## config.mk

```make
export PLATFORM = ihp-sg13g2
export DESIGN_NAME = ps2_ascii_fifo_flat
export DESIGN_NICKNAME = d
export VERILOG_FILES = /design/src/rtl/ps2_ascii_fifo_if.sv /design/src/rtl/ps2_ascii_fifo.sv /design/src/flat_wrapper.sv
export SDC_FILE = /design/constraint.sdc
export NUM_CORES = 1
export LEC_CHECK = 0
export BUFFER_PORTS_ARGS = -buffer_cell sg13g2_buf_2
export CORE_UTILIZATION = 40
export CTS_CLUSTER_SIZE = 8
export DETAILED_ROUTE_END_ITERATION = 7
export PLACE_DENSITY = 0.58
export SYNTH_ARGS = -nofsm -noshare
export SYNTH_HDL_FRONTEND = slang
export SYNTH_SLANG_ARGS = --single-unit
```

## constraint.sdc

```tcl
create_clock -name CLOCK_50 -period 1.57 [get_ports CLOCK_50]
set_clock_uncertainty 0.05 [all_clocks]
set_input_delay 0.0785 -clock CLOCK_50 [delete_from_list [all_inputs] [get_ports CLOCK_50]]
set_output_delay 0.0785 -clock CLOCK_50 [all_outputs]
set_load 0.05 [all_outputs]
```

## src/rtl/ps2_ascii_fifo_if.sv

```systemverilog
// Byte/character handshake bundle between the PS/2 receiver, the
// scan-code decoder FIFO and the CPU I/O port.
interface ps2_ascii_fifo_if #(
    parameter int DEPTH = 16
);
    localparam int CW = $clog2(DEPTH) + 1;

    logic [7:0]    scancode;
    logic          ready;
    logic          rd_en;
    logic [7:0]    ascii;
    logic          valid;
    logic [CW-1:0] count;
    logic          overflow;

    modport master (
        output scancode, ready, rd_en,
        input  ascii, valid, count, overflow
    );

    modport slave (
        input  scancode, ready, rd_en,
        output ascii, valid, count, overflow
    );
endinterface

```

## src/rtl/ps2_ascii_fifo.sv

```systemverilog
// PS/2 set-2 scan-code to ASCII decoder feeding a show-ahead FIFO.
// Optional caps-lock support is enabled with `define KBD_CAPS_LOCK_EN.
module ps2_ascii_fifo #(
    parameter int DEPTH = 16
) (
    input  logic            CLOCK_50,
    input  logic            rst_n,
    ps2_ascii_fifo_if.slave bus
);
    localparam int AW = $clog2(DEPTH);
    localparam int CW = AW + 1;
    localparam logic [CW-1:0] FULL_CNT = CW'(DEPTH);

    typedef enum logic [1:0] {IDLE, BRK, EXT, EXT_BRK} state_t;

    // {mapped, is_letter, unshifted, shifted}
    function automatic logic [17:0] xlate(input logic [7:0] sc);
        unique case (sc)
            8'h1C: xlate = {2'b11, "a", "A"};
            8'h32: xlate = {2'b11, "b", "B"};
            8'h21: xlate = {2'b11, "c", "C"};
            8'h23: xlate = {2'b11, "d", "D"};
            8'h24: xlate = {2'b11, "e", "E"};
            8'h2B: xlate = {2'b11, "f", "F"};
            8'h34: xlate = {2'b11, "g", "G"};
            8'h33: xlate = {2'b11, "h", "H"};
            8'h43: xlate = {2'b11, "i", "I"};
            8'h3B: xlate = {2'b11, "j", "J"};
            8'h42: xlate = {2'b11, "k", "K"};
            8'h4B: xlate = {2'b11, "l", "L"};
            8'h3A: xlate = {2'b11, "m", "M"};
            8'h31: xlate = {2'b11, "n", "N"};
            8'h44: xlate = {2'b11, "o", "O"};
            8'h4D: xlate = {2'b11, "p", "P"};
            8'h15: xlate = {2'b11, "q", "Q"};
            8'h2D: xlate = {2'b11, "r", "R"};
            8'h1B: xlate = {2'b11, "s", "S"};
            8'h2C: xlate = {2'b11, "t", "T"};
            8'h3C: xlate = {2'b11, "u", "U"};
            8'h2A: xlate = {2'b11, "v", "V"};
            8'h1D: xlate = {2'b11, "w", "W"};
            8'h22: xlate = {2'b11, "x", "X"};
            8'h35: xlate = {2'b11, "y", "Y"};
            8'h1A: xlate = {2'b11, "z", "Z"};
            8'h16: xlate = {2'b10, "1", "!"};
            8'h1E: xlate = {2'b10, "2", "@"};
            8'h26: xlate = {2'b10, "3", "#"};
            8'h25: xlate = {2'b10, "4", "$"};
            8'h2E: xlate = {2'b10, "5", "%"};
            8'h36: xlate = {2'b10, "6", "^"};
            8'h3D: xlate = {2'b10, "7", "&"};
            8'h3E: xlate = {2'b10, "8", "*"};
            8'h46: xlate = {2'b10, "9", "("};
            8'h45: xlate = {2'b10, "0", ")"};
            8'h4E: xlate = {2'b10, "-", "_"};
            8'h55: xlate = {2'b10, "=", "+"};
            8'h54: xlate = {2'b10, "[", "{"};
            8'h5B: xlate = {2'b10, "]", "}"};
            8'h5D: xlate = {2'b10, "\\", "|"};
            8'h4C: xlate = {2'b10, ";", ":"};
            8'h52: xlate = {2'b10, "'", "\""};
            8'h41: xlate = {2'b10, ",", "<"};
            8'h49: xlate = {2'b10, ".", ">"};
            8'h4A: xlate = {2'b10, "/", "?"};
            8'h0E: xlate = {2'b10, 8'h60, "~"};
            8'h29: xlate = {2'b10, 8'h20, 8'h20};
            8'h5A: xlate = {2'b10, 8'h0D, 8'h0D};
            8'h66: xlate = {2'b10, 8'h08, 8'h08};
            8'h0D: xlate = {2'b10, 8'h09, 8'h09};
            8'h76: xlate = {2'b10, 8'h1B, 8'h1B};
            default: xlate = 18'd0;
        endcase
    endfunction

    state_t        state_q, state_d;
    logic          lshift_q, lshift_d, rshift_q, rshift_d;
    logic          push, upper, hit, letter;
    logic [7:0]    push_data, lo_c, hi_c;
    logic [7:0]    mem [DEPTH];
    logic [AW-1:0] wr_ptr, rd_ptr;
    logic [CW-1:0] count_q;
    logic          ovf_q, do_push, do_pop, full;
    logic [7:0]    sc;

    assign sc = bus.scancode;
    assign {hit, letter, lo_c, hi_c} = xlate(sc);

`ifdef KBD_CAPS_LOCK_EN
    logic caps_q, caps_d, held_q, held_d;
    assign upper = letter ? ((lshift_q | rshift_q) ^ caps_q)
                          : (lshift_q | rshift_q);
`else
    assign upper = lshift_q | rshift_q;
`endif

    always_comb begin
        state_d   = state_q;
        lshift_d  = lshift_q;
        rshift_d  = rshift_q;
        push      = 1'b0;
        push_data = upper ? hi_c : lo_c;
`ifdef KBD_CAPS_LOCK_EN
        caps_d    = caps_q;
        held_d    = held_q;
`endif
        if (bus.ready) begin
            unique case (state_q)
                IDLE: begin
                    if (sc == 8'hF0) state_d = BRK;
                    else if (sc == 8'hE0) state_d = EXT;
                    else if (sc == 8'h12) lshift_d = 1'b1;
                    else if (sc == 8'h59) rshift_d = 1'b1;
`ifdef KBD_CAPS_LOCK_EN
                    else if (sc == 8'h58) begin
                        if (!held_q) caps_d = ~caps_q;
                        held_d = 1'b1;
                    end
`endif
                    else if (hit) push = 1'b1;
                end
                BRK: begin
                    state_d = IDLE;
                    if (sc == 8'h12) lshift_d = 1'b0;
                    if (sc == 8'h59) rshift_d = 1'b0;
`ifdef KBD_CAPS_LOCK_EN
                    if (sc == 8'h58) held_d = 1'b0;
`endif
                end
                EXT: begin
                    if (sc == 8'hF0) begin
                        state_d = EXT_BRK;
                    end else begin
                        state_d = IDLE;
                        if (sc == 8'h5A) begin
                            push      = 1'b1;
                            push_data = 8'h0D;
                        end else if (sc == 8'h4A) begin
                            push      = 1'b1;
                            push_data = "/";
                        end
                    end
                end
                EXT_BRK: state_d = IDLE;
                default: state_d = IDLE;
            endcase
        end
    end

    always_ff @(posedge CLOCK_50 or negedge rst_n) begin
        if (!rst_n) begin
            state_q  <= IDLE;
            lshift_q <= 1'b0;
            rshift_q <= 1'b0;
`ifdef KBD_CAPS_LOCK_EN
            caps_q   <= 1'b0;
            held_q   <= 1'b0;
`endif
        end else begin
            state_q  <= state_d;
            lshift_q <= lshift_d;
            rshift_q <= rshift_d;
`ifdef KBD_CAPS_LOCK_EN
            caps_q   <= caps_d;
            held_q   <= held_d;
`endif
        end
    end

    // A pop on a full FIFO frees the slot the same-edge push lands in.
    assign full    = (count_q == FULL_CNT);
    assign do_pop  = bus.rd_en && (count_q != '0);
    assign do_push = push && (!full || do_pop);

    always_ff @(posedge CLOCK_50) begin
        if (do_push) mem[wr_ptr] <= push_data;
    end

    always_ff @(posedge CLOCK_50 or negedge rst_n) begin
        if (!rst_n) begin
            wr_ptr  <= '0;
            rd_ptr  <= '0;
            count_q <= '0;
            ovf_q   <= 1'b0;
        end else begin
            if (do_push) wr_ptr <= wr_ptr + 1'b1;
            if (do_pop) rd_ptr <= rd_ptr + 1'b1;
            if (do_push && !do_pop) count_q <= count_q + 1'b1;
            else if (do_pop && !do_push) count_q <= count_q - 1'b1;
            if (push && !do_push) ovf_q <= 1'b1;
        end
    end

    assign bus.valid    = (count_q != '0);
    assign bus.ascii    = bus.valid ? mem[rd_ptr] : 8'h00;
    assign bus.count    = count_q;
    assign bus.overflow = ovf_q;
endmodule

```

## src/flat_wrapper.sv

```systemverilog
// flat-port wrapper written by rule: the top's interface ports become plain ports
module ps2_ascii_fifo_flat 
#(
    parameter int DEPTH = 16
)
  (CLOCK_50, rst_n, bus_scancode, bus_ready, bus_rd_en, bus_ascii, bus_valid, bus_count, bus_overflow);
  ps2_ascii_fifo_if #(.DEPTH(DEPTH)) bus_i ();
  input  logic CLOCK_50;
  input  logic rst_n;
  input wire logic [$bits(bus_i.scancode)-1:0] bus_scancode;
  input wire logic [$bits(bus_i.ready)-1:0] bus_ready;
  input wire logic [$bits(bus_i.rd_en)-1:0] bus_rd_en;
  output wire logic [$bits(bus_i.ascii)-1:0] bus_ascii;
  output wire logic [$bits(bus_i.valid)-1:0] bus_valid;
  output wire logic [$bits(bus_i.count)-1:0] bus_count;
  output wire logic [$bits(bus_i.overflow)-1:0] bus_overflow;
  assign bus_i.scancode = bus_scancode;
  assign bus_i.ready = bus_ready;
  assign bus_i.rd_en = bus_rd_en;
  assign bus_ascii = bus_i.ascii;
  assign bus_valid = bus_i.valid;
  assign bus_count = bus_i.count;
  assign bus_overflow = bus_i.overflow;
  ps2_ascii_fifo #(.DEPTH(DEPTH)) u_core (.CLOCK_50(CLOCK_50), .rst_n(rst_n), .bus(bus_i));
endmodule
```

==> results of run 1 <==
-- area by class of cell --
class                   count  area (sq um)
fillers                  1886         16900
multi-input cells         490          6850
flip-flops and latches    130          6370
repair buffers            205          2510
clock buffers              49          1500
tie cells                 113           820
inverters                  12          67.1
clock inverters             2          10.9
-- state kept, by name (all words and copies together), names as in the netlist --
register / flops
u_core.bus.count: 5
u_core.bus.overflow: 1
u_core.lshift_q: 1
u_core.mem: 112
u_core.rd_ptr: 4
u_core.rshift_q: 1
u_core.state_q: 2
u_core.wr_ptr: 4
-- through the flow --
| stage | util (%) | hold slack [ns] | setup TNS [ns] | power [mW] | worst slack [ns] |
|---|---|---|---|---|---|
| 6_report | 51.8 | 0.0917 | -0.0372 | 13.3 | -0.0202 |
| 5_1_grt | 51.8 | 0.0856 | -0.468 | 13.7 | -0.0824 |
| 4_1_cts | 51.2 | 0.0605 | -0.332 | 13.2 | -0.0556 |
| 3_5_place_dp | 46.2 | 0.195 | -20.35 | 8.75 | -0.257 |
| 3_3_place_gp | 46.2 | 0.195 | -5.42 | 8.70 | -0.122 |
| 2_1_floorplan | - | 0.109 | 0 | 8.05 | 0.0241 |
-- cell usage in the layout, fill, tap and decap left out, types with 20 or more instances in the layout --
master	synthesis	routed
nor3_1	23	22
buf_8	11	73
buf_1	19	97
nor2b_1	24	20
buf_16	3	20
a21oi_1	27	25
mux2_1	117	117
nand3_1	22	22
tiehi	1	112
mux4_1	35	35
buf_2	32	47
dfrbpq_1	130	127
nand2_1	28	28
o21ai_1	36	36
nor2_1	39	37
-- kinds of logic after synthesis --
kind of cell	Yosys count	share of synthesized area, %
XOR/XNOR	13	1.31
AND/OR/NAND/NOR	228	15.1
multiplexers	152	24.1
buffers and inverters	96	8.11
other	2	0.101
AO/OA/AOI/OAI	97	6.95
flip-flops	130	44.3
-- worst paths after layout --
path	startpoint	endpoint	slack, ns
worst max-delay path	u_core.rd_ptr[0]	bus_ascii[2]	-0.02
worst min-delay path	bus_scancode[6]	u_core.lshift_q	0.09
worst max register to register	u_core.rshift_q	u_core.mem[12][0]	0.05
worst min register to register	u_core.bus.overflow	u_core.bus.overflow	0.23
max in group asynchronous	rst_n	u_core.rd_ptr[2]	0.93
min in group asynchronous	rst_n	u_core.bus.count[1]	0.24
-- power groups by stage --
stage	logic, mW	clock network (mW)	registers, mW
floorplan	2.35	0	5.70
global placement	2.89	0	5.81
detailed placement	2.91	0	5.84
CTS	3.11	4.28	5.83
global route	3.39	4.43	5.88
finish	3.21	4.24	5.82
-- worst max-delay path, delay by kind of cell, from the launching register on --
kind,cells,cell delay [ns]
and+or+nand+nor,1,0.09
DFF,1,0.26
muxes,2,0.42
buffers and inverters,3,0.31
-- what timing repair did --
item / in CTS / in global routing
setup buffers: 1 / 6
endpoints found under the setup margin: 22 / 48
pin swaps: 0 / 11
hold endpoints to repair: 8 / 0
gates cloned: 0 / 0
hold buffers: 3 / 0
resized for setup: 25 / 24
-- layer usage --
metal	up-vias	part of all wire, %
Metal2	2862	52
Metal5	-	0.34
Metal1	3172	-
Metal4	14	4.1
Metal3	246	44
==> impl_results.md, run 1 <==
* Status: finished, violations left
* Failing checks: fanout limit, setup timing
* Final Hold Fails at 0
* Max-slew violation count at 0
* Placed cell count at 940
* Initial Util at 41.0%
* Switch Pwr at 2.82 mW
* Final instance area at 18100 sq um
* Non-Filler Instances at 1001
* Combinational Power Share at 24.2%
* 1st-iter DRT viols at 508
* Leak Pwr at 1200 nW
* Ratio of cells with drive above 1 in the final layout at 19.3%
* Fmax at 0.629 GHz
* Initial antenna violation count at 0
* DRC violations left at 0
* Post-place instance area at 16200 sq um
* CTS tree: built
* Synth top area cells: dfrbpq_1, mux2_1, mux4_1
* Root Buffer: buf_8
* Commonest cells post-synth: dfrbpq_1, mux2_1, nor2_1, o21ai_1, mux4_1
* Reg2reg path depth at 10
* Wl on Metal2 at 15.2 mm
* Most frequent cell after synthesis: dfrbpq_1
* Final worst slack at -0.0202 ns
* Number of routed nets with antenna violations at 0
* Final nets at 1013
* Period utilization at 101%
* Area leader, netlist: dfrbpq_1
* Setup Viol. Count Final at 5
* Clock slew seen by the registers of the worst setup and hold paths at 0.02 ns
* CP max-delay cell: dfrbpq_2
* WP data arrival at 1.46 ns
* Routed WL per cell at 29.2 microns
* Max_cap viols at 0
* Pint at 10.5 mW
* Hold path depth at 5
* Clock Tree Buf Depth at 3
* Area Growth Syn to Fin at 26.3%
* Die area at 50400 sq um
* Seq/Total Area, Yosys at 44.3%
* Slew @ Worst Pin at 0.389 ns
* Worst skew pair latency at 0.36 ns
* Routed Wire Length at 29.2 mm
* CP startpoint kind: flip-flop
* Max incr delay on CP at 0.26 ns
* Sw frac at 21.3%
* Main synth FF type: dfrbpq_1
* First-pass GRT wire length at 46.3 mm
* Num CTS Buffers at 49
* Grt ovf at 0
* Metal3 track utilization from global routing at 12.1%
* Vias in the first global route at 6533
* HP Class: in2reg
* Area of the mapped netlist at 14400 sq um
* Unique masters post-synth at 40
* Period minus WS final at 1.59 ns
* Drt first pass iters at 4
* Pwr Density at 732 nW/um^2
* Critical Path RT at 1.44 ns
* N_diodes at 0
* Pins over their fanout limit at 1
* Pin count of the biggest net entering global routing at 17
* WL Metal3 at 12.8 mm
* Syn Inst Count at 718
* Die Y at 224 microns
* Clock power share at 31.9%
* IO Pins at 27
* Synth top area share at 44.3%
* Worst IR Drop VDD at 9010 uV
* Slew HR at 84.5%
* Metal4 usage at 0.0694%
* Metal4 WL at 1.19 mm
* Htree depth at 5
* Syn Area/Cell at 20.0 sq um
* Seq pwr share at 43.9%
* Core ar. at 35000 sq um
* Most frequent CP cell: mux4_1
* Worst-path fanout max at 5
* Metal2 Usage GRT at 19.8%
* GRT Max-Usage Layer: Metal2
* Die extent in x at 224 microns
* Synth Warn # at 1
* Final Wtd Congestion at 0.508
* Vias at 6294
* Overall global routing resource usage at 7.79%
* Vias per cell at 6.29
* RSZ-0062 raised after global routing: true
* Port bufs at 25
* Synth Register Bits at 130
* Clock Sinks at 130
* Detailed placement HPWL at 22.4 mm
* Rows at 49
* Number of tapcells at 0
* Crit. End Element: output port
* CP cell instances: buf_16, buf_8, mux4_1, mux4_1, nor2b_1, buf_4
* Crit Path Class: reg2out
No activity file was read; power rests on OpenSTA's default activity.
==> inputs of run 2 (changes only) <==
--- a/config.mk
+++ b/config.mk
@@ -5,6 +5,7 @@
 export SDC_FILE = /design/constraint.sdc
 export NUM_CORES = 1
 export LEC_CHECK = 0
+export ABC_AREA = 0
 export BUFFER_PORTS_ARGS = -buffer_cell sg13g2_buf_2
 export CORE_UTILIZATION = 40
 export CTS_CLUSTER_SIZE = 8
==> constraint.sdc (replaced) <==
create_clock -name CLOCK_50 -period 1.6 [get_ports CLOCK_50]
set_clock_uncertainty 0.05 [all_clocks]
set_input_delay 0.08 -clock CLOCK_50 [delete_from_list [all_inputs] [get_ports CLOCK_50]]
set_output_delay 0.08 -clock CLOCK_50 [all_outputs]
set_load 0.05 [all_outputs]
==> impl_results.md, run 2 (same netlist as run 1, synthesis figures left out) <==
* Status: finished, violations left
* Failing checks: fanout limit
* Largest register FFs at 112 (unchanged)
* Initial Util at 41.0% (unchanged)
* Number of routed nets with antenna violations at 0 (unchanged)
* Die area at 50400 sq um (unchanged)
* Non-Filler Instances at 986 (-1.5%)
* Leak Pwr at 1200 nW (+0.33%)
* Initial antenna violation count at 0 (unchanged)
* RSZ-0062 raised after global routing: true
* Critical Path RT at 1.47 ns (+0.03 ns)
* Worst IR Drop VDD at 8460 uV (-6.2%)
* Pint at 10.2 mW (-2.1%)
* N_diodes at 0 (unchanged)
* Wl on Metal2 at 15.5 mm (+1.7%)
* Routed WL per cell at 29.9 microns (+2.5%)
* DRC violations left at 0 (unchanged)
* First-pass GRT wire length at 46.6 mm (+0.64%)
* Hold slack at 0.127 ns (+0.0355 ns)
* Routed Wire Length at 29.5 mm (+0.94%)
* Core Util, Final at 51.3% (-0.52 points)
* Commonest non-fill, non-tap cell in the layout: dfrbpq_1
* Switch Pwr at 2.78 mW (-1.5%)
* WP data arrival at 1.42 ns (-0.04 ns)
* Vias at 6249 (-0.71%)
* Final nets at 998 (-1.5%)
* Vias per cell at 6.34 (+0.80%)
* Die extent in x at 224 microns (unchanged)
* Drt first pass iters at 4 (unchanged)
* R2R setup slack at 0.13 ns (+0.08 ns)
* Overall global routing resource usage at 7.83% (+0.038 points)
* Sw frac at 21.4% (+0.11 points)
* Crit. End Element: output port
* Clock slew seen by the registers of the worst setup and hold paths at 0.02 ns (about the same)
* Commonest cells after routing, fill and taps aside: dfrbpq_1, mux2_1, tiehi
* Number of tapcells at 0 (unchanged)
* Final Wtd Congestion at 0.529 (+4.2%)
* Pin count of the biggest net entering global routing at 17 (unchanged)
* Die Y at 224 microns (unchanged)
* Clock Sinks at 130 (unchanged)
* Setup Viol. Count Final at 0 (-5)
* Seq pwr share at 43.9% (about the same)
* Slew HR at 84.3% (-0.16 points)
* Combinational Power Share at 24.1% (about the same)
* Grt ovf at 0 (unchanged)
* Max_cap viols at 0 (unchanged)
* CTS tree: built
* Setup TNS Final at 0 ns (+0.0372 ns)
* CP startpoint kind: flip-flop
* Max-slew violation count at 0 (unchanged)
* Port bufs at 25 (unchanged)
* Crit Path Class: reg2out
* Metal4 WL at 1.24 mm (+4.6%)
* Worst-path fanout max at 5 (unchanged)
* Final Hold Fails at 0 (unchanged)
* Area Growth Syn to Fin at 25.0%
* Total power at 13.0 mW (-2.0%)
* Root Buffer: buf_8
* Rows at 49 (unchanged)
* Slew @ Worst Pin at 0.393 ns (+0.00404 ns)
* Worst skew pair latency at 0.36 ns (about the same)
* Ratio of cells with drive above 1 in the final layout at 19.0% (-0.32 points)
* Num CTS Buffers at 49 (unchanged)
* Period utilization at 96.8%
* WL Metal3 at 12.8 mm (+0.23%)
* Vias in the first global route at 6666 (+2.0%)
* Period minus WS final at 1.55 ns
* Pwr Density at 725 nW/um^2 (-0.98%)
* Top reg by flops: u_core.mem
* Detailed placement HPWL at 22.6 mm (+0.55%)
* Core ar. at 35000 sq um (unchanged)
* Clock Tree Buf Depth at 3 (unchanged)
* Clock power share at 31.9% (about the same)
* Htree depth at 5 (unchanged)
* 1st-iter DRT viols at 410 (-19%)
* IO Pins at 27 (unchanged)
* Pins over their fanout limit at 1 (unchanged)
* HP Class: in2reg
* Placed cell count at 927 (-1.4%)
* Fmax at 0.646 GHz
run 2: cell count changes in the layout (fill, tap and decap cells not counted), sizes merged:
cell / delta
buf: -15
run 2: path summary, 6_finish.rpt:
kind                                             to  depth (start not counted)           startpoint
worst max-delay path                   bus_ascii[6]                          6     u_core.rd_ptr[0]
worst min-delay path                u_core.lshift_q                          5      bus_scancode[6]
worst max register to register     u_core.mem[8][1]                         10      u_core.rshift_q
worst min register to register  u_core.bus.overflow                          1  u_core.bus.overflow
max in group asynchronous         u_core.state_q[0]                          3                rst_n
min in group asynchronous       u_core.bus.count[1]                          2                rst_n
run 2: layer usage:
| metal | up-vias | part of all wire [%] | track usage [%] |
|---|---|---|---|
| Metal1 | 3138 | - | - |
| Metal2 | 2920 | 52 | 19.5 |
| Metal3 | 187 | 43 | 12.3 |
| Metal4 | 4 | 4.2 | 0.312 |
| Metal5 | - | 0.085 | 0 |
run 2: final cells by class:
class	count	area (sq um)
Fill cell	1926	17100
Multi-Input combinational cell	490	6840
Sequential cell	130	6370
Timing Repair Buffer	190	2340
Clock buffer	49	1500
Tie cell	113	820
Inverter	12	67.1
Clock inverter	2	10.9
run 2: critical path, stage by stage (launching register included):
cell and delay (ns):
dfrbpq_2 0.19, buf_8 0.09, buf_8 0.09, mux4_1 0.24, mux4_1 0.17, nor2b_1 0.15, buf_8 0.12
run 2: timing repair:
item,in CTS,in global routing
pin swaps,0,4
resized for setup,15,29
hold endpoints to repair,7,0
setup endpoints to repair,7,50
hold buffers,3,0
setup buffers,0,5
run 2: power by group through the flow:
stage | logic [mW] | clock network (mW) | registers [mW]
final | 3.14 | 4.16 | 5.72
after global routing | 3.31 | 4.35 | 5.78
after CTS | 2.90 | 4.19 | 5.74
after detailed placement | 2.83 | 0 | 5.75
after global placement | 2.80 | 0 | 5.72
after floorplan | 2.30 | 0 | 5.60
run 2: stage by stage:
| step | area [sq um] | setup WS (ns) |
|---|---|---|
| floorplan | 15200 | 0.0526 |
| global placement | 16100 | -0.127 |
| detailed placement | 16100 | -0.167 |
| CTS | 17700 | -0.0278 |
| global route | 18000 | -0.0357 |
| finish | 18000 | 0.0516 |
==> inputs of run 3 (changes only) <==
--- a/config.mk
+++ b/config.mk
@@ -5,12 +5,12 @@
 export SDC_FILE = /design/constraint.sdc
 export NUM_CORES = 1
 export LEC_CHECK = 0
-export ABC_AREA = 0
+export ABC_AREA = 1
 export BUFFER_PORTS_ARGS = -buffer_cell sg13g2_buf_2
-export CORE_UTILIZATION = 40
+export CORE_UTILIZATION = 52
 export CTS_CLUSTER_SIZE = 8
 export DETAILED_ROUTE_END_ITERATION = 7
-export PLACE_DENSITY = 0.58
+export PLACE_DENSITY = 0.72
 export SYNTH_ARGS = -nofsm -noshare
 export SYNTH_HDL_FRONTEND = slang
 export SYNTH_SLANG_ARGS = --single-unit
==> impl_results.md, run 3 <==
* Status: finished, violations left
* Failing checks: fanout limit
* WP data arrival at 1.44 ns (+0.02 ns)
* Top delay family on crit path: buffers and inverters
* Num CTS Buffers at 49 (unchanged)
* Core ar. at 25500 sq um (-27%)
* Fmax at 0.639 GHz (-1.1%)
* IO Pins at 27 (unchanged)
* Slew HR at 88.7% (+4.3 points)
* Total power at 14.1 mW (+8.4%)
* Period minus WS final at 1.57 ns (+0.0177 ns)
* Root Buffer: buf_8
* Rows at 42 (-14%)
* Worst skew pair latency at 0.36 ns (about the same)
* Fillers at 1218 (-37%)
* Final worst slack at 0.0339 ns (-0.0177 ns)
* Worst IR Drop VDD at 15000 uV (+78%)
* Setup Viol. Count Final at 0 (unchanged)
* CP max-delay cell: dfrbpq_2
* Synth Warn # at 1 (unchanged)
* Die area at 38500 sq um (-24%)
* Synth Register Bits at 130 (unchanged)
* Syn Area/Cell at 14.0 sq um (-30%)
* 1st-iter DRT viols at 509 (+24%)
* Vias per cell at 5.74 (-9.4%)
* Non-Filler Instances at 1306 (+32%)
* Drt first pass iters at 4 (unchanged)
* Clock Tree Buf Depth at 3 (unchanged)
* Ratio of cells with drive above 1 in the final layout at 18.1% (-0.90 points)
* Detailed placement HPWL at 22.3 mm (-1.1%)
* RSZ-0062 raised after global routing: true
* Overall global routing resource usage at 10.3% (+2.5 points)
* Initial Util at 52.9% (+12 points)
* Reg2reg path depth at 13 (+3)
* Leak Pwr at 609 nW (-49%)
* CTS tree: built
* Routed WL per cell at 22.9 microns (-23%)
* Main synth FF type: dfrbpq_1
* Placed cell count at 1235 (+33%)
* Max incr delay on CP at 0.20 ns (-0.04 ns)
* Htree depth at 5 (unchanged)
* Most frequent CP cell: buf_8
* Hold path depth at 5 (unchanged)
* Period utilization at 97.9% (+1.1 points)
* Die extent in x at 196 microns (-13%)
* Max-slew violation count at 0 (unchanged)
* Area Growth Syn to Fin at 32.5%
* Vias in the first global route at 7340 (+10%)
* Number of tapcells at 0 (unchanged)
* Crit Path Class: reg2out
* Final nets at 1316 (+32%)
* Die Y at 196 microns (-13%)
* Top reg by flops: u_core.mem
* DRC violations left at 0 (unchanged)
* CP cell instances: buf_2, nor2_2, buf_8, buf_8, a22oi_1, nand3_1, nand3_1, a21oi_2, buf_8
* Area of the mapped netlist at 13500 sq um (-5.9%)
* Final Hold Fails at 0 (unchanged)
* Most frequent cell after synthesis: dfrbpq_1
* Pwr Density at 787 nW/um^2 (+8.6%)
* Clock Sinks at 130 (unchanged)
* HP Class: in2reg
* Crit. End Element: output port
* Unique masters post-synth at 35 (-13%)
* Syn Inst Count at 964 (+34%)
* Max_cap viols at 0 (unchanged)
* Setup TNS Final at 0 ns (unchanged)
* Clock slew seen by the registers of the worst setup and hold paths at 0.02 ns (about the same)
* Worst Path Buf+Inv at 4 (+1)
* Synth top area cells: dfrbpq_1, a21oi_1, o21ai_1
* Pins over their fanout limit at 1 (unchanged)
* Area leader, netlist: dfrbpq_1
* Setup slack at placement at -0.129 ns (+0.0383 ns)
* Grt ovf at 0 (unchanged)
* Port bufs at 25 (unchanged)
* Slew @ Worst Pin at 0.285 ns (-0.108 ns)
* Vias at 7496 (+20%)
* Commonest cells after routing, fill and taps aside: dfrbpq_1, nand2_1, buf_1
* Largest register FFs at 112 (unchanged)
* Post-place instance area at 15800 sq um (-1.9%)
* First-pass GRT wire length at 46.3 mm (-0.49%)
* Critical Path RT at 1.47 ns (about the same)
* Final instance area at 17900 sq um (-0.22%)
* CP startpoint kind: flip-flop
* Worst-path fanout max at 8 (+3)
* Final Wtd Congestion at 0.506 (-4.4%)
* Synth top area share at 47.1% (+2.8 points)
* Pin count of the biggest net entering global routing at 17 (unchanged)
* Commonest cells post-synth: dfrbpq_1, a21oi_1, nand2_1, nor2_1, o21ai_1
* Seq/Total Area, Yosys at 47.1% (+2.8 points)
* Initial antenna violation count at 0 (unchanged)
* N_diodes at 0 (unchanged)
* Number of routed nets with antenna violations at 0 (unchanged)
* Commonest non-fill, non-tap cell in the layout: dfrbpq_1
* Routed Wire Length at 29.9 mm (+1.4%)
* Number of cells on the critical path at 9 (+3)
run 3: changes by cell type after synthesis, moves of 35 or more:
cell / before / now
mux4_1: 35 / 0
nor2_1: 39 / 112
a21oi_1: 27 / 128
inv_1: 12 / 91
mux2_1: 117 / 0
nand3_1: 22 / 64
nand2_1: 28 / 126
o21ai_1: 36 / 112
run 3: per-stage QoR:
| step | utilization (%) | hold slack [ns] |
|---|---|---|
| after floorplan | - | 0.127 |
| after global placement | 61.8 | 0.225 |
| after detailed placement | 61.8 | 0.230 |
| after CTS | 69.1 | 0.0277 |
| after global routing | 70.2 | 0.0532 |
| final | 70.2 | 0.0422 |
run 3: worst register-to-register path, stage delays in order (launching register included):
cell and delay, ns:
dfrbpq_1 0.20, inv_1 0.07, nand3_1 0.10, nor3_2 0.10
inv_1 0.06, nand2_2 0.05, nand2_2 0.09, inv_4 0.05
nand3_1 0.07, buf_4 0.11, nor2b_2 0.11, buf_4 0.14
nor2_1 0.05, a21oi_1 0.08
run 3: worst paths after layout:
check                                  start                end  slack (ns)
max in group asynchronous              rst_n   u_core.rd_ptr[1]        0.95
max reg2reg                u_core.state_q[0]   u_core.mem[2][4]        0.13
min                          bus_scancode[5]  u_core.state_q[1]        0.04
min reg2reg                 u_core.mem[1][6]   u_core.mem[1][6]        0.23
max                         u_core.rd_ptr[0]       bus_ascii[1]        0.03
min in group asynchronous              rst_n  u_core.state_q[0]        0.24
run 3: what timing repair did:
| action | 4_1_cts | 5_1_grt |
|---|---|---|
| hold endpoints to repair | 9 | 0 |
| hold buffers | 6 | 0 |
| setup buffers | 5 | 7 |
| setup endpoints to repair | 10 | 65 |
| pin swaps | 4 | 24 |
| cloned | 0 | 0 |
| gates resized for setup | 38 | 32 |
run 3: logic make-up after synthesis:
family	synth area share, %
other	0.107
AND/OR/NAND/NOR	24.2
AO/OA/AOI/OAI	18.6
buffers and inverters	8.99
XOR/XNOR	0.967
flip-flops	47.1
run 3: per-layer routing:
layer	GRT usage (%)	routed length (microns)	up-vias	part of all wire [%]
Metal1	-	-	3864	-
Metal2	26.3	15700	3329	52
Metal3	15.9	12500	298	42
Metal4	0.173	1770	5	5.9
Metal5	0	16	-	0.053
run 3: layout make-up:
cell class / instances / area [sq um] / share of cell area [%]
clock buffers: 51 / 1520 / 8.48
clock inverters: 2 / 10.9 / 0.0608
inverters: 100 / 595 / 3.32
multi-input cells: 673 / 6010 / 33.5
flip-flops and latches: 130 / 6380 / 35.6
tie cells: 113 / 820 / 4.58
repair buffers: 237 / 2590 / 14.4
run 3: power breakdown:
part           internal [mW]  switching [mW]
clock network           2.98            1.22
registers               5.57           0.350
logic                   1.68            2.31
